The PDK used here is ASAP7 with modified .lib files: the timing, capacitance and power values were changed, while the .lef, .gds and wire RC files are unchanged. All results below are for the modified .lib, and differ from what the original PDK gives.

**src/rtl/fsm_step_conditioner.sv**
```systemverilog
// Purpose : conditions the raw x switch and the bouncy step push-button for the
//           eight-state FSM. It syncs both inputs, debounces the button and
//           issues one single-cycle step_en per clean press. x is captured only
//           on a step, so it stays stable between steps.
// Latency : 2-flop synchroniser, then DEBOUNCE_CYCLES stable samples. A raw
//           press first sampled at edge e0 gives step_en high after edge
//           e0+DEBOUNCE_CYCLES+2.
// Backpressure: none. step_en is a fire-and-forget enable that the FSM uses as
//           its state-register enable.
//
// Ports:
//   clk        in   1  single clock, all logic on posedge
//   reset      in   1  synchronous, active-low reset
//   sw_x       in   1  raw asynchronous switch (FSM input value)
//   btn_step   in   1  raw asynchronous push-button, bouncy
//   x          out  1  x value captured on each step
//   step_en    out  1  one-cycle advance pulse
//   step_count out  8  number of step_en pulses issued, wraps 255->0
//   db_state   out  2  debounce state (IDLE=0, ARMING=1, HELD=2, RELEASING=3)
//
// Optional feature macro: AUTO_STEP_EN. When it is defined, a button held in
// HELD re-issues a step every REPEAT_CYCLES cycles.

module fsm_step_conditioner #(
   parameter int DEBOUNCE_CYCLES = 4,
   parameter int REPEAT_CYCLES   = 8
) (
   input  logic       clk,
   input  logic       reset,
   input  logic       sw_x,
   input  logic       btn_step,
   output logic       x,
   output logic       step_en,
   output logic [7:0] step_count,
   output logic [1:0] db_state
);

   localparam int MAX_CYCLES = (DEBOUNCE_CYCLES > REPEAT_CYCLES) ? DEBOUNCE_CYCLES : REPEAT_CYCLES;
   localparam int CNT_W      = $clog2(MAX_CYCLES);
   localparam logic [CNT_W-1:0] DB_LAST = CNT_W'(DEBOUNCE_CYCLES - 1);
`ifdef AUTO_STEP_EN
   localparam logic [CNT_W-1:0] RPT_LAST = CNT_W'(REPEAT_CYCLES - 1);
`endif

   typedef enum logic [1:0] {
      IDLE      = 2'd0,
      ARMING    = 2'd1,
      HELD      = 2'd2,
      RELEASING = 2'd3
   } db_state_t;

   // Two-flop synchronisers.
   logic sx_meta, sx;
   logic sb_meta, sb;

   db_state_t        state, state_nxt;
   logic [CNT_W-1:0] cnt, cnt_nxt;
   logic             step;
`ifdef AUTO_STEP_EN
   logic [CNT_W-1:0] rcnt, rcnt_nxt;
`endif

   // Debounce next-state logic. cnt counts the stable samples seen so far,
   // and the same counter is reused for press and for release.
   always_comb begin
      state_nxt = state;
      cnt_nxt   = cnt;
      step      = 1'b0;
`ifdef AUTO_STEP_EN
      // The repeat counter runs only while the button stays held. Its default
      // is zero, so it clears on every entry into HELD, including the
      // RELEASING->HELD path.
      rcnt_nxt  = '0;
`endif
      case (state)
         IDLE: begin
            if (sb) begin
               state_nxt = ARMING;
               cnt_nxt   = '0;
            end
         end
         ARMING: begin
            if (!sb) begin
               state_nxt = IDLE;
            end else if (cnt == DB_LAST) begin
               state_nxt = HELD;
               step      = 1'b1;
            end else begin
               cnt_nxt = cnt + CNT_W'(1);
            end
         end
         HELD: begin
            if (!sb) begin
               state_nxt = RELEASING;
               cnt_nxt   = '0;
            end
`ifdef AUTO_STEP_EN
            else if (rcnt == RPT_LAST) begin
               step     = 1'b1;
               rcnt_nxt = '0;
            end else begin
               rcnt_nxt = rcnt + CNT_W'(1);
            end
`endif
         end
         RELEASING: begin
            // A bounce back high returns to HELD without a second step.
            if (sb) begin
               state_nxt = HELD;
            end else if (cnt == DB_LAST) begin
               state_nxt = IDLE;
            end else begin
               cnt_nxt = cnt + CNT_W'(1);
            end
         end
         default: state_nxt = IDLE;
      endcase
   end

   always_ff @(posedge clk) begin
      if (!reset) begin
         sx_meta    <= 1'b0;
         sx         <= 1'b0;
         sb_meta    <= 1'b0;
         sb         <= 1'b0;
         state      <= IDLE;
         cnt        <= '0;
         x          <= 1'b0;
         step_en    <= 1'b0;
         step_count <= 8'd0;
`ifdef AUTO_STEP_EN
         rcnt       <= '0;
`endif
      end else begin
         sx_meta <= sw_x;
         sx      <= sx_meta;
         sb_meta <= btn_step;
         sb      <= sb_meta;
         state   <= state_nxt;
         cnt     <= cnt_nxt;
         step_en <= step;
`ifdef AUTO_STEP_EN
         rcnt    <= rcnt_nxt;
`endif
         // x is captured only with a step, so switch activity between steps
         // never reaches the FSM.
         if (step) begin
            x          <= sx;
            step_count <= step_count + 8'd1;
         end
      end
   end

   assign db_state = state;

endmodule

```
**config.mk**
```make
export PLATFORM = asap7
export DESIGN_NAME = fsm_step_conditioner
export DESIGN_NICKNAME = d
export VERILOG_FILES = /design/src/rtl/fsm_step_conditioner.sv
export SDC_FILE = /design/constraint.sdc
export NUM_CORES = 1
export LEC_CHECK = 0
export ABC_CLOCK_PERIOD_IN_PS = 310
export BC_NLDM_LIB_FILES = /design/modified/asap7sc7p5t_AO_RVT_FF_nldm_211120.lib /design/modified/asap7sc7p5t_INVBUF_RVT_FF_nldm_220122.lib /design/modified/asap7sc7p5t_OA_RVT_FF_nldm_211120.lib /design/modified/asap7sc7p5t_SIMPLE_RVT_FF_nldm_211120.lib /design/modified/asap7sc7p5t_SEQ_RVT_FF_nldm_220123.lib
export BUFFER_PORTS_ARGS = -buffer_cell BUFx2_ASAP7_75t_R
export CAP_MARGIN = 30
export CORE_UTILIZATION = 55
export CORNER = BC
export DETAILED_ROUTE_END_ITERATION = 8
export GPL_ROUTABILITY_DRIVEN = 0
export PLACE_DENSITY = 0.79
export REMOVE_ABC_BUFFERS = 1
export SETUP_SLACK_MARGIN = 50.0
export SYNTH_ARGS = -nofsm -noshare
export SYNTH_HDL_FRONTEND = slang
export SYNTH_SLANG_ARGS = --single-unit
```
**constraint.sdc**
```tcl
# times in ps, capacitances in fF
create_clock -name clk -period 310 [get_ports clk]
set_input_delay 62 -clock clk [delete_from_list [all_inputs] [get_ports clk]]
set_output_delay 62 -clock clk [all_outputs]
set_load 2 [all_outputs]
```
**asap7_excerpts/config.mk**
```make
# Excerpt of asap7/config.mk
# A value set with ?= is a default, which the design's own settings replace.
export DONT_USE_CELLS          = *x1p*_ASAP7* *xp*_ASAP7*
export DONT_USE_CELLS          += SDF* ICG*
export IO_PLACER_H             ?= M4
export IO_PLACER_V             ?= M5
export MIN_ROUTING_LAYER       ?= M2
export MIN_CLK_ROUTING_LAYER   ?= M4
export MAX_ROUTING_LAYER       ?= M7
```
**asap7_excerpts/tech.lef**
```lef
# Excerpt of asap7/lef/asap7_tech_1x_201209.lef
LAYER M2
  TYPE ROUTING ;
  DIRECTION HORIZONTAL ;
  WIDTH 0.018 ;
  PITCH 0.045 0.036 ;
END M2
LAYER M3
  TYPE ROUTING ;
  DIRECTION VERTICAL ;
  PITCH 0.036 ;
  WIDTH 0.018 ;
END M3
LAYER M4
  TYPE ROUTING ;
  DIRECTION HORIZONTAL ;
  PITCH 0.048 ;
  WIDTH 0.024 ;
END M4
LAYER M5
  TYPE ROUTING ;
  DIRECTION VERTICAL ;
  PITCH 0.048 ;
  WIDTH 0.024 ;
END M5
LAYER M6
  TYPE ROUTING ;
  DIRECTION HORIZONTAL ;
  PITCH 0.064 ;
  WIDTH 0.032 ;
END M6
LAYER M7
  TYPE ROUTING ;
  DIRECTION VERTICAL ;
  PITCH 0.064 ;
  WIDTH 0.032 ;
  TYPE ROUTING ;
  DIRECTION VERTICAL ;
END M7
# Excerpt of asap7/lef/asap7sc7p5t_28_R_1x_220121a.lef
SITE asap7sc7p5t
  CLASS CORE ;
  SIZE 0.054 BY 0.270 ;
END asap7sc7p5t
```
**asap7_excerpts/setRC.tcl**
```tcl
# Excerpt of asap7/setRC.tcl
# Resistance in kohm and capacitance in fF, per um of wire. Final timing uses extracted values instead.
set_layer_rc -layer M2 -resistance 4.62311E-02 -capacitance 1.84542E-01
set_layer_rc -layer M3 -resistance 3.63251E-02 -capacitance 1.53955E-01
set_layer_rc -layer M4 -resistance 2.03083E-02 -capacitance 1.89434E-01
set_layer_rc -layer M5 -resistance 1.93005E-02 -capacitance 1.71593E-01
set_layer_rc -layer M6 -resistance 1.18619E-02 -capacitance 1.76146E-01
set_layer_rc -layer M7 -resistance 1.25311E-02 -capacitance 1.47030E-01
set_wire_rc -signal -resistance 3.23151E-02 -capacitance 1.73323E-01
set_wire_rc -clock -resistance 5.13971E-02 -capacitance 1.44549E-01
```
**asap7_excerpts/modified/cells.lib**
```liberty
/* modified .lib (not the original values) */
/* An excerpt, not the whole library; the values are the modified ones that the flow read. It holds,
   for a selection of cell families, the type with the most instances after synthesis of run 1. It
   also covers part of the worst setup path after synthesis of run 1. Some of that path's arcs have
   their delay table, with only the index points near the path's slews and loads. Further tables are
   examples, with their first few index points only. All files have the units and conditions of the
   first. Everything else is left out. */
/* /design/modified/asap7sc7p5t_AO_RVT_FF_nldm_211120.lib (modified) */
library (asap7sc7p5t_AO_RVT_FF_nldm_211120) {
  delay_model : table_lookup;
  capacitive_load_unit (1,ff);
  leakage_power_unit : "1pW";
  time_unit : "1ps";
  voltage_unit : "1V";
  input_threshold_pct_fall : 50;
  input_threshold_pct_rise : 50;
  nom_voltage : 0.77;
  output_threshold_pct_fall : 50;
  output_threshold_pct_rise : 50;
  slew_lower_threshold_pct_fall : 10;
  slew_lower_threshold_pct_rise : 10;
  slew_upper_threshold_pct_fall : 90;
  slew_upper_threshold_pct_rise : 90;
  lu_table_template (delay_template_7x7_x1) {
    variable_1 : input_net_transition;
    variable_2 : total_output_net_capacitance;
  }
  power_lut_template (power_template_7x7_x1) {
    variable_1 : input_transition_time;
    variable_2 : total_output_net_capacitance;
  }
  cell (AO31x2_ASAP7_75t_R) {
    area : 0.23328;
    leakage_power () {
      value : 168.662;
    }
    pin (Y) {
      direction : output;
      function : "(A1 * A2 * A3) + (B)";
      timing () {
        related_pin : "A1";
        timing_sense : positive_unate;
        timing_type : combinational;
        cell_rise (delay_template_7x7_x1) {
          index_1 ("5, 10");
          index_2 ("1.44, 2.88, 5.76");
          values ( \
            "22.1249, 25.8009, 32.1133", \
            "24.1364, 27.8132, 34.0344" \
          );
        }
      }
      internal_power () {
        related_pin : "B";
        when : "(!A1 * !A2 * !A3)";
        rise_power (power_template_7x7_x1) {
          index_1 ("5, 10, 20");
          index_2 ("1.44, 2.88");
          values ( \
            "0.172336, 0.182848", \
            "0.160771, 0.169586", \
            "0.152328, 0.157645" \
          );
        }
      }
    }
    pin (A1) {
      direction : input;
      capacitance : 1.22424;
    }
    pin (A2) {
      direction : input;
      capacitance : 1.14609;
    }
    pin (A3) {
      direction : input;
      capacitance : 1.13612;
    }
    pin (B) {
      direction : input;
      capacitance : 0.986011;
    }
  }
}
/* /design/modified/asap7sc7p5t_INVBUF_RVT_FF_nldm_220122.lib (modified) */
library (asap7sc7p5t_INVBUF_RVT_FF_nldm_211120) {
  lu_table_template (delay_template_7x7_x1) {
    variable_1 : input_net_transition;
    variable_2 : total_output_net_capacitance;
  }
  power_lut_template (power_template_7x7_x1) {
    variable_1 : input_transition_time;
    variable_2 : total_output_net_capacitance;
  }
  cell (BUFx6f_ASAP7_75t_R) {
    area : 0.1458;
    leakage_power () {
      value : 216.572;
    }
    pin (Y) {
      direction : output;
      function : "A";
      timing () {
        related_pin : "A";
        timing_sense : positive_unate;
        timing_type : combinational;
        cell_rise (delay_template_7x7_x1) {
          index_1 ("10, 20");
          index_2 ("2.88, 5.76, 11.52");
          values ( \
            "15.944, 18.0566, 21.6966", \
            "19.113, 21.2501, 24.9059" \
          );
        }
      }
    }
    pin (A) {
      direction : input;
      capacitance : 1.41315;
    }
  }
  cell (INVx1_ASAP7_75t_R) {
    area : 0.04374;
    leakage_power () {
      value : 31.9639;
    }
    pin (Y) {
      direction : output;
      function : "!A";
      timing () {
        related_pin : "A";
        timing_sense : negative_unate;
        timing_type : combinational;
        cell_rise (delay_template_7x7_x1) {
          index_1 ("5, 10, 20");
          index_2 ("0.72, 1.44");
          values ( \
            "9.06059, 12.5058", \
            "11.639, 15.4394", \
            "15.288, 20.3361" \
          );
        }
      }
      internal_power () {
        related_pin : "A";
        rise_power (power_template_7x7_x1) {
          index_1 ("5, 10, 20");
          index_2 ("0.72, 1.44");
          values ( \
            "0.187337, 0.19294", \
            "0.180373, 0.183745", \
            "0.182806, 0.184123" \
          );
        }
      }
    }
    pin (A) {
      direction : input;
      capacitance : 0.622182;
    }
  }
}
/* /design/modified/asap7sc7p5t_OA_RVT_FF_nldm_211120.lib (modified) */
library (asap7sc7p5t_OA_RVT_FF_nldm_211120) {
  lu_table_template (delay_template_7x7_x1) {
    variable_1 : input_net_transition;
    variable_2 : total_output_net_capacitance;
  }
  cell (OA211x2_ASAP7_75t_R) {
    area : 0.11664;
    leakage_power () {
      value : 120.857;
    }
    pin (Y) {
      direction : output;
      function : "(A1 * B * C) + (A2 * B * C)";
    }
    pin (A1) {
      direction : input;
      capacitance : 0.665634;
    }
    pin (A2) {
      direction : input;
      capacitance : 0.701615;
    }
    pin (B) {
      direction : input;
      capacitance : 0.537531;
    }
    pin (C) {
      direction : input;
      capacitance : 0.550131;
    }
  }
  cell (OA21x2_ASAP7_75t_R) {
    area : 0.10206;
    pin (Y) {
      direction : output;
      function : "(A1 * B) + (A2 * B)";
      timing () {
        related_pin : "A2";
        timing_sense : positive_unate;
        timing_type : combinational;
        cell_rise (delay_template_7x7_x1) {
          index_1 ("10, 20, 40");
          index_2 ("1.44, 2.88, 5.76");
          values ( \
            "22.7319, 26.2103, 32.1918", \
            "26.4668, 29.9361, 35.9204", \
            "31.5766, 35.1365, 41.2145" \
          );
        }
      }
    }
    pin (A1) {
      direction : input;
      capacitance : 0.760579;
    }
    pin (A2) {
      direction : input;
      capacitance : 0.797643;
    }
    pin (B) {
      direction : input;
      capacitance : 0.782675;
    }
  }
}
/* /design/modified/asap7sc7p5t_SIMPLE_RVT_FF_nldm_211120.lib (modified) */
library (asap7sc7p5t_SIMPLE_RVT_FF_nldm_250407) {
  lu_table_template (delay_template_7x7) {
    variable_1 : input_net_transition;
    variable_2 : total_output_net_capacitance;
  }
  cell (AND3x1_ASAP7_75t_R) {
    area : 0.08748;
    cell_leakage_power : 92.8545;
    leakage_power () {
      value : 92.8545;
    }
    pin (Y) {
      direction : output;
      function : "(A * B * C)";
    }
    pin (A) {
      direction : input;
      capacitance : 0.581457;
    }
    pin (B) {
      direction : input;
      capacitance : 0.545078;
    }
    pin (C) {
      direction : input;
      capacitance : 0.574421;
    }
  }
  cell (AND5x1_ASAP7_75t_R) {
    area : 0.11664;
    pin (Y) {
      direction : output;
      function : "(A * B * C * D * E)";
      timing () {
        related_pin : "D";
        timing_sense : positive_unate;
        timing_type : combinational;
        cell_rise (delay_template_7x7) {
          index_1 ("10, 20");
          index_2 ("5.76, 11.52");
          values ( \
            "49.7983, 67.962", \
            "51.3076, 69.4482" \
          );
        }
      }
    }
    pin (A) {
      direction : input;
      capacitance : 0.503545;
    }
    pin (B) {
      direction : input;
      capacitance : 0.463725;
    }
    pin (C) {
      direction : input;
      capacitance : 0.462467;
    }
    pin (D) {
      direction : input;
      capacitance : 0.462181;
    }
    pin (E) {
      direction : input;
      capacitance : 0.49876;
    }
  }
  cell (AND5x2_ASAP7_75t_R) {
    area : 0.2916;
    pin (Y) {
      direction : output;
      function : "(A * B * C * D * E)";
      timing () {
        related_pin : "E";
        timing_sense : positive_unate;
        timing_type : combinational;
        cell_rise (delay_template_7x7) {
          index_1 ("10, 20, 40");
          index_2 ("5.76, 11.52");
          values ( \
            "41.8581, 52.2209", \
            "43.2631, 53.6256", \
            "45.2721, 55.654" \
          );
        }
      }
    }
    pin (A) {
      direction : input;
      capacitance : 0.967101;
    }
    pin (B) {
      direction : input;
      capacitance : 0.924354;
    }
    pin (C) {
      direction : input;
      capacitance : 0.952647;
    }
    pin (D) {
      direction : input;
      capacitance : 0.92301;
    }
    pin (E) {
      direction : input;
      capacitance : 0.912579;
    }
  }
  cell (NAND2x1_ASAP7_75t_R) {
    area : 0.08748;
    cell_leakage_power : 56.2276;
    leakage_power () {
      value : 56.2276;
    }
    pin (Y) {
      direction : output;
      function : "(!A) + (!B)";
      timing () {
        related_pin : "A";
        timing_sense : negative_unate;
        timing_type : combinational;
        cell_rise (delay_template_7x7) {
          index_1 ("5, 10, 20");
          index_2 ("0.72, 1.44");
          values ( \
            "13.1834, 16.5872", \
            "15.9698, 19.3939", \
            "20.9003, 24.9745" \
          );
        }
      }
    }
    pin (A) {
      direction : input;
      capacitance : 1.26241;
    }
    pin (B) {
      direction : input;
      capacitance : 1.26424;
    }
  }
  cell (NOR2x1_ASAP7_75t_R) {
    area : 0.08748;
    cell_leakage_power : 33.9459;
    leakage_power () {
      value : 33.9459;
    }
    pin (Y) {
      direction : output;
      function : "(!A * !B)";
      timing () {
        related_pin : "A";
        timing_sense : negative_unate;
        timing_type : combinational;
        cell_rise (delay_template_7x7) {
          index_1 ("40, 80");
          index_2 ("1.44, 2.88");
          values ( \
            "15.3025, 20.4963", \
            "18.9014, 25.5049" \
          );
        }
      }
    }
    pin (A) {
      direction : input;
      capacitance : 1.3618;
    }
    pin (B) {
      direction : input;
      capacitance : 1.38024;
    }
  }
  cell (OR3x1_ASAP7_75t_R) {
    area : 0.08748;
    cell_leakage_power : 81.5435;
    leakage_power () {
      value : 81.5435;
    }
    pin (Y) {
      direction : output;
      function : "(A) + (B) + (C)";
      timing () {
        related_pin : "A";
        timing_sense : positive_unate;
        timing_type : combinational;
        cell_rise (delay_template_7x7) {
          index_1 ("5, 10");
          index_2 ("0.72, 1.44");
          values ( \
            "11.3835, 13.7554", \
            "12.9871, 15.362" \
          );
        }
      }
    }
    pin (A) {
      direction : input;
      capacitance : 0.732138;
    }
    pin (B) {
      direction : input;
      capacitance : 0.686769;
    }
    pin (C) {
      direction : input;
      capacitance : 0.72382;
    }
  }
  cell (XNOR2x2_ASAP7_75t_R) {
    area : 0.16038;
    cell_leakage_power : 145.103;
    leakage_power () {
      value : 145.103;
    }
    pin (Y) {
      direction : output;
      function : "(A * B) + (!A * !B)";
      timing () {
        related_pin : "A";
        timing_sense : non_unate;
        timing_type : combinational;
        cell_rise (delay_template_7x7) {
          index_1 ("5, 10, 20");
          index_2 ("1.44, 2.88");
          values ( \
            "23.0162, 25.533", \
            "24.2987, 26.8215", \
            "26.5433, 29.0629" \
          );
        }
      }
    }
    pin (A) {
      direction : input;
      capacitance : 0.974016;
    }
    pin (B) {
      direction : input;
      capacitance : 0.912906;
    }
  }
}
/* /design/modified/asap7sc7p5t_SEQ_RVT_FF_nldm_220123.lib (modified) */
library (asap7sc7p5t_SEQ_RVT_FF_nldm_220123) {
  lu_table_template (delay_template_7x7) {
    variable_1 : input_net_transition;
    variable_2 : total_output_net_capacitance;
  }
  power_lut_template (passive_power_template_7x1) {
    variable_1 : input_transition_time;
  }
  cell (DFFHQNx1_ASAP7_75t_R) {
    area : 0.2916;
    leakage_power () {
      value : 168.782;
    }
    pin (QN) {
      direction : output;
      function : "IQN";
      timing () {
        related_pin : "CLK";
        timing_sense : non_unate;
        timing_type : rising_edge;
        cell_fall (delay_template_7x7) {
          index_1 ("5, 10");
          index_2 ("1.44, 2.88, 5.76");
          values ( \
            "53.3256, 61.9326, 75.134", \
            "55.6025, 64.2116, 77.4115" \
          );
        }
      }
    }
    pin (CLK) {
      direction : input;
      capacitance : 0.485469;
      internal_power () {
        when : "(!D * !QN)";
        fall_power (passive_power_template_7x1) {
          index_1 ("5, 10");
          values ( \
            "0.978117, 0.970222" \
          );
        }
      }
    }
    pin (D) {
      direction : input;
      capacitance : 0.577855;
    }
    ff (IQN,IQNN) {
      clocked_on : "CLK";
      next_state : "!D";
    }
  }
}
```
The following results are with the modified .lib, not the original.
; Word level (Yosys, flattened, before mapping)
; Cells that the tools add are included.
[word_totals]
out_inout_bits = 12
regBits = 19
input_bits = 4
wordCells = 40
[op_classes]
n_eq_ne = 10
addsub = 2
mux = 16
reduce_logical = 3
[op_table]
columns = operator, count
row1 = 2-to-1 mux 3 bit, 5
row2 = 2-to-1 mux 2 bit, 6
row3 = one-hot mux 3 bit (4 select lines), 1
row4 = adder 8 x 1 -> 8 bit (second input constant), 1
row5 = != test 2 bit (second input constant), 4
row6 = one-hot mux 2 bit (4 select lines), 1
row7 = AND reduction 4 bit, 2
row8 = != test 3 bit (second input constant), 2
row9 = equality test 2 bit (second input constant), 2
row10 = adder 3 x 1 -> 3 bit (second input constant), 1
row11 = equality test 3 x 2 -> 1 bit (second input constant), 1
row12 = 2-to-1 mux 1 bit, 3
row13 = equality test 2 x 1 -> 1 bit (second input constant), 1
row14 = zero test 2 bit, 1

; Longest topological paths before layout
; Gate-level depths: netlist of run 1.
[logic_depth]
ltp_word = 4
ltp_mapped = 5
depth_no_buf = 4

; Worst setup path after synthesis of run 1
; Ideal clock, no wire load.
[synth_path]
path_type = flip-flop to flip-flop
start = register cnt[0]
end = register step_count[5]
arrival_ps = 203.4
slack_ps = 83.9
stages_incl_launch_ff = 6
synth_period_minus_slack_ps = 226.1
setup_ps = 22.8
n_path_buf = 1
path_cell_list = DFFHQNx1 NOR2x1 AND5x2 BUFx6f AND5x1 OA21x2
[synth_via]
elab_chain_cells = 4
[synth_lines]
columns = element, line
row1 = "start, declared", 57  ; logic [CNT_W-1:0] cnt, cnt_nxt;
row2 = "start signal, assigned", 140  ; cnt <= cnt_nxt;
row3 = equality test 3 x 2 -> 1 bit, 85  ; end else if (cnt == DB_LAST) begin
row4 = 2-to-1 mux 1 bit, 85
row5 = 2-to-1 mux 1 bit, 83  ; if (!sb) begin
row6 = 2-to-1 mux 1 bit, 75  ; case (state)
row7 = "end signal, assigned", 149  ; step_count <= step_count + 8'd1;
row8 = "end, declared", 34  ; output logic [7:0] step_count,
; No other way between the ends.
; A chain may end at the register's enable or synchronous reset.

; Final worst setup path of run 1
[layout_path]
start = register step_count[2]
end = output port step_count[2]
; No word-level cell between the ends.

; Cells and area after synthesis of run 1, for the excerpt's cell types
[synth_cells_by_type]
columns = cell_type, count, area_um2
row1 = DFFHQNx1, 19, 5.540
row2 = INVx1, 16, 0.700
row3 = AND3x1, 6, 0.525
row4 = NOR2x1, 5, 0.437
row5 = OA211x2, 4, 0.467
row6 = OR3x1, 4, 0.350
row7 = AO31x2, 3, 0.700
row8 = AND5x1, 2, 0.233
row9 = OA21x2, 2, 0.204
row10 = NAND2x1, 2, 0.175
row11 = AND5x2, 1, 0.292
row12 = XNOR2x2, 1, 0.160
row13 = BUFx6f, 1, 0.146
row14 = other types (16), 25, 2.624
row15 = all cells, 91, 12.553

; Worst setup path after synthesis of run 1, arc by arc
; Ideal clock, no wire load.
[synth_path_start]
path_type = flip-flop to flip-flop
launch_clock_arrival_ps = 0.0
[synth_path_arcs]
columns = cell_type, arc, edges, input_transition_ps, output_load_fF, arc_delay_ps
row1 = DFFHQNx1, CLK to QN, rise to fall, 0.0, 5.27, 70.6
row2 = NOR2x1, A to Y, fall to rise, 53.5, 1.49, 16.7
row3 = AND5x2, E to Y, rise to rise, 21.2, 2.04, 36.7
row4 = BUFx6f, A to Y, rise to rise, 16.4, 8.38, 21.8
row5 = AND5x1, D to Y, rise to rise, 14.9, 0.80, 34.9
row6 = OA21x2, A2 to Y, rise to rise, 15.4, 0.58, 22.7
[synth_path_end]
arrival_ps = 203.4
required_ps = 287.2
slack_ps = 83.9

The following results are with the modified .lib, not the original.
==> metrics.yaml, run 1 <==
status: "complete, no violations"
max_freq_ghz: 4.08
m4_usage: 0.0279
synth_top_area_share: 0.441
ys_top_cells_by_area: "DFFHQNx1, AO31x2, INVx1, AND3x1, OA211x2"
grt.overflow.total: 0
synth.most_common_cell: "DFFHQNx1"
maxCapViolCount: 0
routed_via_density: 5.73
num_io_pins: 16
hpwl_um: 157
skew_ps: 2.56
worstMarginPinSlew_ps: 66.9
r2r_slack_ps: 79
hold_viol_final: 0
synth_xor_area_frac: 0.0256
ys_types: 29
cts_buffers: 3
die_h_um: 6.78
end_kind: "output port"
htreeDepth: 1
syn_to_final_growth_pct: 17.2
synthArstFlopShare: 0
fin_crit_ps: 245
synth_area_um2: 12.6
power-per-cell-area_mw_per_mm2: 12100
finalCritPeriodShare: 0.790
drc_errors: 0
crit_fanout: 6
busiest_layer: "M3"
grt_pass1_vias: 808
worstSkewPairLatency_ps: 41
synth_common_cells: "DFFHQNx1, INVx1, AND3x1"
nets: 113
utilization: 0.682
rsz0062_at_grt: "false"
antenna_left: 0
cts_tree: "built"
setup_viol: 0
gr-usage-m2: 0.115
io_buffers: 15
die_w_um: 6.78
use_m3: 0.124
syn_inst: 91
cp.arrival_ps: 183
yosys.area_share.simple: 0.264
core_um2: 21.6
drt-initial-drc-count: 9
wl_per_cell_um: 1.39
die-area_um2: 45.9
n_antenna_cell: 0
clock-root-buffer: "BUFx2"
synth_comb_area_leader: "simple AND/OR/NAND/NOR gates"
cts_setup_buffers: 0
ctsLongestPathBuffers: 2
worstSetupPathType: "reg2out"
total_leakage_power_nw: 9.70
grt_pass1_wl_um: 328
ys_ff_latch: 19
min_path_type: "in2reg"
yosys_warnings: 1
cts.sinks: 19
drt_wl_total_um: 197
syn_avg_cell_area_um2: 0.138
cp.required_ps: 248
grt_use_total: 0.0583
ys.flop_type: "DFFHQNx1"
vias: 814
initial_core_util: 0.582
maxSlewHeadroom: 0.791
fin_setup_tns_ps: 0
grt_max_degree: 19
drive_gt1_frac: 0.417
fp-row-count: 17
cp-start-kind: "register"
yosys.area.top_type: "DFFHQNx1"
clk_pin_slew_ps: 28
synth.yosys.seq_area_share: 0.441
synth_compound_area_frac: 0.184
post_cts_resized: 0
cts_hold_buf: 0
synthAdderAreaFrac: 0
peakVddDrop_v: 0.00430
first_pass_iters: 2
drv_slew: 0
## routing by layer
metal,part of all wire,routed length (µm),up-vias
M1,-,-,342
M2,0.36,70,423
M3,0.51,100,40
M4,0.096,19,9
M5,0.036,7,0
M6,0,0,0
M7,0,0,-
## final cells by class
type	instances	area, µm²
clock buffer	4	0.292
timing repair buffer	15	1.09
tap	34	0.991
inverter	18	0.860
multi-input combinational	52	5.93
fill	121	6.85
sequential	19	5.54
## flip-flops by register name, indices dropped and copies added (netlist names)
name / cells
db_state: 2
x: 1
step_count: 8
cnt: 3
sx: 1
sx_meta: 1
sb: 1
step_en: 1
sb_meta: 1
## report_power, final
group / switching [W] / internal, W / leakage, nW / total [W]
Clock: 0.0000268 / 0.0000201 / 0.144 / 0.0000469
Combinational: 0.00000303 / 0.00000247 / 6.06 / 0.00000551
Sequential: 0.000000967 / 0.000124 / 3.49 / 0.000125
Total: 0.0000308 / 0.000147 / 9.70 / 0.000177
## critical path, cell delays in order (launching register included)
cell and delay (ps):
DFFHQNx1 83, INVx1 31, BUFx2 27
## worst paths after layout
check | to | start | depth (start not counted)
setup reg to reg | step_count[3] | cnt[0] | 4
setup / recovery | step_count[2] | step_count[2] | 2
hold reg to reg | sx | sx_meta | 1
hold / removal | sb_meta | btn_step | 2
## stage by stage
stage / hold WS [ps] / std cells / setup slack [ps] / instance area [µm²] / total power [W]
global placement: 48.6 / 138 / 85.9 / 14.4 / 0.000135
CTS: 26.6 / 142 / 64.1 / 14.7 / 0.000178
detailed placement: 50.9 / 138 / 83.7 / 14.4 / 0.000136
floorplan: 48.1 / 89 / 90.0 / 12.3 / 0.000133
finish: 26.6 / 142 / 65.1 / 14.7 / 0.000177
global route: 25.4 / 142 / 59.3 / 14.7 / 0.000181
## cell families after synthesis
| group | after synthesis |
|---|---|
| AOI/OAI and AO/OA | 17 |
| xor gates and xnor gates | 2 |
| buffers and inverters | 20 |
| and+or+nand+nor | 33 |
| DFF | 19 |
## layout by cell type, fill, tap and decap left out
master | Yosys | layout
OR4x1 | 2 | 2
OR2x2 | 2 | 2
OA211x2 | 4 | 4
AND3x1 | 6 | 6
XNOR2x2 | 1 | 1
NOR2x1 | 5 | 5
DFFHQNx1 | 19 | 19
OA31x2 | 1 | 1
XOR2x2 | 1 | 1
AOI21x1 | 2 | 2
OAI21x1 | 1 | 1
OR5x2 | 1 | 1
AND2x2 | 5 | 5
OR5x1 | 1 | 1
OR3x1 | 4 | 4
AO21x1 | 3 | 3
AND3x2 | 1 | 1
INVx1 | 16 | 16
AND5x1 | 2 | 2
AND5x2 | 1 | 1
NAND2x1 | 2 | 2
OA21x2 | 2 | 2
BUFx2 | 1 | 19
OR3x4 | 1 | 1
AO31x2 | 3 | 3
INVx3 | 1 | 1
AO21x2 | 1 | 1
INVx4 | 1 | 1
(Power assumes the default switching activity.)
==> inputs of run 2 (changes only) <==
ABC_AREA = 1   (was default)
ABC_CLOCK_PERIOD_IN_PS = 220   (was 310)
CORE_UTILIZATION = 50   (was 55)
PLACE_DENSITY = 0.76   (was 0.79)
clock period = 220 ps   (was 310 ps; I/O delays follow)
The following results are with the modified .lib, not the original.
==> metrics.yaml, run 2 <==
worstMarginPinSlew_ps: 52.3  # -14.6 ps
cts.sinks: 19  # unchanged
first_pass_iters: 2  # unchanged
place_ws_ps: 9.71  # -74.0 ps
largest-register: "step_count"
finalCritPeriodShare: 0.961
cp-start-kind: "register"
hold_viol_final: 0  # unchanged
drv_slew: 0  # unchanged
hold_start: "btn_step"
status: "complete, no violations"
min_to: "sb_meta"
routed_via_density: 5.24  # -8.5%
grt_use_total: 0.0593  # +0.00104
final_common_cell: "BUFx3"
hpwl_um: 156  # -0.57%
drive_gt1_frac: 0.597  # +0.181
cts_tree: "built"
fin_setup_tns_ps: 0  # unchanged
die_w_um: 7.18  # +5.9%
cp.arrival_ps: 167  # -15 ps
setup_viol: 0  # unchanged
power-per-cell-area_mw_per_mm2: 13600  # +13%
fin_crit_ps: 211
antenna_left: 0  # unchanged
peakVddDrop_v: 0.00793  # +84%
skew_ps: 2.90  # +0.338 ps
nets: 149  # +32%
grt.overflow.total: 0  # unchanged
synth.yosys.seq_area_share: 0.413  # -0.0279
r2r_cells: 5  # +1
vias: 944  # +16%
n_antenna_cell: 0  # unchanged
ys_types: 20  # -31%
ys.flop_type: "DFFHQNx1"
die-area_um2: 51.5  # +12%
num_io_pins: 16  # unchanged
worstSetupPathType: "reg2out"
total_leakage_power_nw: 14.5  # +49%
yosys.area.top_type: "DFFHQNx1"
worstSkewPairLatency_ps: 43  # about the same
io_buffers: 15  # unchanged
r2r-end: "step_count[1]"
layout_common_cells: "BUFx3, DFFHQNx1, NOR2x1"
rsz0062_at_grt: "true"
min_path_type: "in2reg"
yosys_warnings: 1  # unchanged
htreeDepth: 1  # unchanged
grt_pass1_wl_um: 384  # +17%
maxSlewHeadroom: 0.837  # +0.0456
crit_fanout: 3  # -3
grt_max_degree: 11  # -8
cp.required_ps: 176  # -72 ps
end_kind: "output port"
drt-initial-drc-count: 12  # +3
drt_wl_total_um: 236  # +20%
timing.rr.start: "db_state[1]"
die_h_um: 7.18  # +5.9%
worst_slack_ps: 8.56  # -56.5 ps
fp-row-count: 18  # +1
syn_avg_cell_area_um2: 0.134  # -2.9%
syn_to_final_growth_pct: 42.8
r2r_slack_ps: 14  # -64 ps
synth_common_cells: "DFFHQNx1, NOR2x1, INVx1"
cts_hold_buf: 0  # unchanged
synthArstFlopShare: 0  # unchanged
ctsLongestPathBuffers: 2  # unchanged
synth.most_common_cell: "DFFHQNx1"
maxCapViolCount: 0  # unchanged
synth_area_um2: 13.4  # +6.7%
max_freq_ghz: 4.73
utilization: 0.767  # +0.0850
grt_pass1_vias: 897  # +11%
ys_ff_latch: 19  # unchanged
drc_errors: 0  # unchanged
hold_depth: 2  # unchanged
ys_top_cells_by_area: "DFFHQNx1, NOR2x1, AOI21x1, AND3x1, INVx1"
clock-root-buffer: "BUFx2"
synth_top_area_share: 0.413  # -0.0279
syn_inst: 100  # +9.9%
clk_pin_slew_ps: 29  # about the same
cts_buffers: 3  # unchanged
wl_per_cell_um: 1.31  # -5.5%
initial_core_util: 0.537  # -0.0447
core_um2: 24.9  # +16%
largest_register_ffs: 8  # unchanged
[run 2: changes by cell type after synthesis, moves of 3 or more]
cell	delta
OA21x2	+3
OA211x2	-4
NOR2x2	+3
OR3x1	-4
AO21x1	+3
INVx1	-3
NOR3x1	+3
AOI21x1	+7
AO31x2	-3
NOR2x1	+9
[run 2: how the worst max path moves through the flow]
stage / start / endpoint / slack [ps] / depth (start not counted)
2_1_floorplan: db_state[1] / step_count[3] / 7 / 5
5_1_grt: db_state[1] / db_state[1] / 4 / 2
3_3_place_gp: db_state[1] / step_count[1] / 12 / 5
3_5_place_dp: db_state[1] / step_count[3] / 10 / 5
4_1_cts: db_state[1] / db_state[1] / 9 / 2
6_report: db_state[1] / db_state[1] / 9 / 2
[run 2: critical path: stages, from the launching register on]
cell and delay (ps):
DFFHQNx2 83, INVx6 21, BUFx6f 20
[run 2: timing repair]
item | in CTS | in global routing
cloned | 1 | 0
gates resized for setup | 34 | 6
setup endpoints to repair | 25 | 25
pin swaps | 7 | 5
setup buffers | 17 | 4
[run 2: report_power, final]
group / total (W) / internal [W] / switching, W / leakage [nW]
combinational: 0.0000155 / 0.00000748 / 0.00000798 / 10.7
clock: 0.0000680 / 0.0000284 / 0.0000396 / 0.144
sequential: 0.000176 / 0.000175 / 0.00000136 / 3.70
[run 2: cell families (layout without fill, tap and decap cells)]
group / after synthesis / in the layout / share of synthesized area
xor+xnor: 3 / 3 / 0.0359
simple gates: 36 / 37 / 0.274
buf+inv: 19 / 62 / 0.0947
compound gates: 23 / 23 / 0.182
flops: 19 / 19 / 0.413
[run 2: routing by layer]
metal | vias up | routed length (µm) | track usage
M5 | 0 | 6 | 0.0193
M4 | 11 | 21 | 0.0303
M2 | 492 | 90 | 0.122
M3 | 37 | 118 | 0.119
M7 | - | 0 | 0
M1 | 404 | - | -
M6 | 0 | 0 | 0
[run 2: cell type report]
cell class | count | area [µm²]
sequential | 19 | 5.60
inverter | 17 | 1.02
clock buffer | 4 | 0.292
multi-input combinational | 63 | 7.22
timing repair buffer | 41 | 3.95
tap | 36 | 1.05
fill | 122 | 5.80
[run 2: per-stage QoR]
step	power (W)	hold WS [ps]	cells	instance area, µm²
floorplan	0.000193	40.9	98	13.0
global placement	0.000197	48.5	154	15.6
detailed placement	0.000197	49.0	154	15.6
CTS	0.000259	7.77	176	18.4
global route	0.000264	5.66	180	19.1
finish	0.000260	7.55	180	19.1
==> inputs of run 3 (changes only) <==
ABC_AREA = 0   (was 1)
CORE_UTILIZATION = 49   (was 50)
PLACE_DENSITY = 0.75   (was 0.76)
SLEW_MARGIN = 15   (was default)
The following results are with the modified .lib, not the original.
==> metrics.yaml, run 3 (same netlist as run 1, synthesis figures left out) <==
final_common_cell: "BUFx3"
num_io_pins: 16  # unchanged
die-area_um2: 49.9  # -3.2%
io_buffers: 15  # unchanged
clock-root-buffer: "BUFx2"
worstPathCellList: "NOR2x1, AND5x2, AND5x1, OA21x2"
crit_cells: 4  # +2
peakVddDrop_v: 0.00622  # -21%
routed_via_density: 5.53  # +5.5%
largest_register_ffs: 8  # unchanged
die_h_um: 7.06  # -1.6%
fin_crit_ps: 217  # +5.91 ps
ctsLongestPathBuffers: 2  # unchanged
die_w_um: 7.06  # -1.6%
setup_viol: 0  # unchanged
cp-start-kind: "register"
max_freq_ghz: 4.60  # -2.7%
worstMarginPinSlew_ps: 55.7  # +3.43 ps
pwr-share-comb: 0.044  # -0.016
n_antenna_cell: 0  # unchanged
nets: 140  # -6.0%
grt_pass1_wl_um: 410  # +6.8%
cp_num_buf_inv: 0  # -2
dp_cells: 148  # -3.9%
wl_per_cell_um: 1.40  # +6.6%
drive_gt1_frac: 0.630  # +0.0324
worst_slack_ps: 2.65  # -5.91 ps
grt.overflow.total: 0  # unchanged
fp-row-count: 18  # unchanged
maxCapViolCount: 0  # unchanged
power-per-cell-area_mw_per_mm2: 16000  # +18%
rsz0062_at_grt: "true"
internal_power_w: 0.000240  # +14%
m3_length_um: 129  # +9.3%
first_pass_iters: 4  # +2
grt_max_degree: 19  # +8
end_kind: "register"
min_path_type: "in2reg"
worstSkewPairLatency_ps: 43  # about the same
hold_depth: 2  # unchanged
p_clk_frac: 0.346  # +0.084
initial_core_util: 0.514  # -0.0231
layout_common_cells: "BUFx3, DFFHQNx1, INVx2"
drt-initial-drc-count: 30  # +18
cp.arrival_ps: 252  # +85 ps
syn_to_final_growth_pct: 43.9
crit_fanout: 11  # +8
vias: 946  # +0.21%
drv_slew: 0  # unchanged
drc_errors: 0  # unchanged
p_sw_frac: 0.169  # -0.0195
grt_use_total: 0.0640  # +0.00474
worstSetupPathType: "reg2reg"
skew_ps: 2.83  # -0.0769 ps
drt_wl_total_um: 239  # +1.3%
hpwl_um: 155  # -0.96%
antenna_left: 0  # unchanged
p_sw_w: 0.0000487  # -0.41%
cp_slowest_stage_delay_ps: 78  # -5 ps
finalCritPeriodShare: 0.988  # +0.0269
cts_tree: "built"
grt_pass1_vias: 1000  # +11%
largest-register: "step_count"
fin_setup_tns_ps: 0  # unchanged
seqPwrFrac: 0.610  # -0.069
cts_hold_buf: 0  # unchanged
hold_viol_final: 0  # unchanged
total_leakage_power_nw: 14.0  # -3.4%
cts_buffers: 3  # unchanged
htreeDepth: 1  # unchanged
core_um2: 24.4  # -2.1%
cp.required_ps: 255  # +79 ps
cpMaxStageDelayCell: "DFFHQNx2"
maxSlewHeadroom: 0.826  # -0.0107
r2r_cells: 4  # -1
wl_m4_um: 18  # -14%
crit_family: "simple AND/OR/NAND/NOR gates"
place_ws_ps: -6.88  # -16.6 ps
wl_m2_um: 85  # -5.6%
cts.sinks: 19  # unchanged
clk_pin_slew_ps: 31  # +2 ps
fin_cells: 171  # -5.0%
status: "complete, no violations"
## run 3: cell types whose count changed in the layout (fill, tap and decap cells not counted), moves of 4 or more
cell,previous run,this run
NOR2x2,5,0
NOR2x1,12,5
OA211x2,0,4
BUFx3,31,35
AOI21x1,9,2
OR3x1,0,4
## run 3: worst paths after layout
kind | endpoint | slack, ps | from
setup reg to reg | step_count[5] | 3 | cnt[0]
setup / recovery | step_count[5] | 3 | cnt[0]
hold / removal | sb_meta | 7 | btn_step
hold reg to reg | sb | 50 | sb_meta
## run 3: power groups by stage
stage / logic (W) / clock network [W] / registers (W)
6_report: 0.0000128 / 0.0000999 / 0.000176
5_1_grt: 0.0000133 / 0.000103 / 0.000176
4_1_cts: 0.0000123 / 0.0000997 / 0.000176
3_5_place_dp: 0.00000968 / 0 / 0.000183
3_3_place_gp: 0.00000964 / 0 / 0.000183
2_1_floorplan: 0.00000427 / 0 / 0.000183
## run 3: layer usage
metal / GRT usage / share of wire / vias up
M1: - / - / 396
M2: 0.119 / 0.36 / 490
M3: 0.146 / 0.54 / 48
M4: 0.0217 / 0.075 / 12
M5: 0.0230 / 0.025 / 0
M6: 0 / 0 / 0
M7: 0 / 0 / -
## run 3: final cells by class
type | instances | area (µm²)
Fill cell | 123 | 6.34
Multi-Input combinational cell | 52 | 6.11
Sequential cell | 19 | 5.55
Timing Repair Buffer | 42 | 3.86
Tap cell | 36 | 1.05
Inverter | 18 | 1.04
Clock buffer | 4 | 0.452
## run 3: repair_timing
action / in CTS / in global routing
setup buffers: 15 / 4
hold endpoints to repair: 0 / 0
pin swaps: 3 / 14
setup endpoints to repair: 27 / 27
resized for setup: 30 / 4
## run 3: worst register-to-register path, delay by kind of cell (launching register included)
family	cells	stage delay [ps]
and+or+nand+nor	3	108
DFF	1	78
AOI/OAI and AO/OA	1	23
## run 3: per-stage QoR
step / total power, W / utilization / instance area, µm² / hold WS (ps)
after global routing: 0.000292 / 0.740 / 18.1 / 5.45
after CTS: 0.000288 / 0.717 / 17.5 / 7.09
final: 0.000289 / 0.740 / 18.1 / 6.56
after global placement: 0.000192 / 0.622 / 15.2 / 48.0
after floorplan: 0.000187 / - / 12.3 / 40.3
after detailed placement: 0.000192 / 0.622 / 15.2 / 48.4
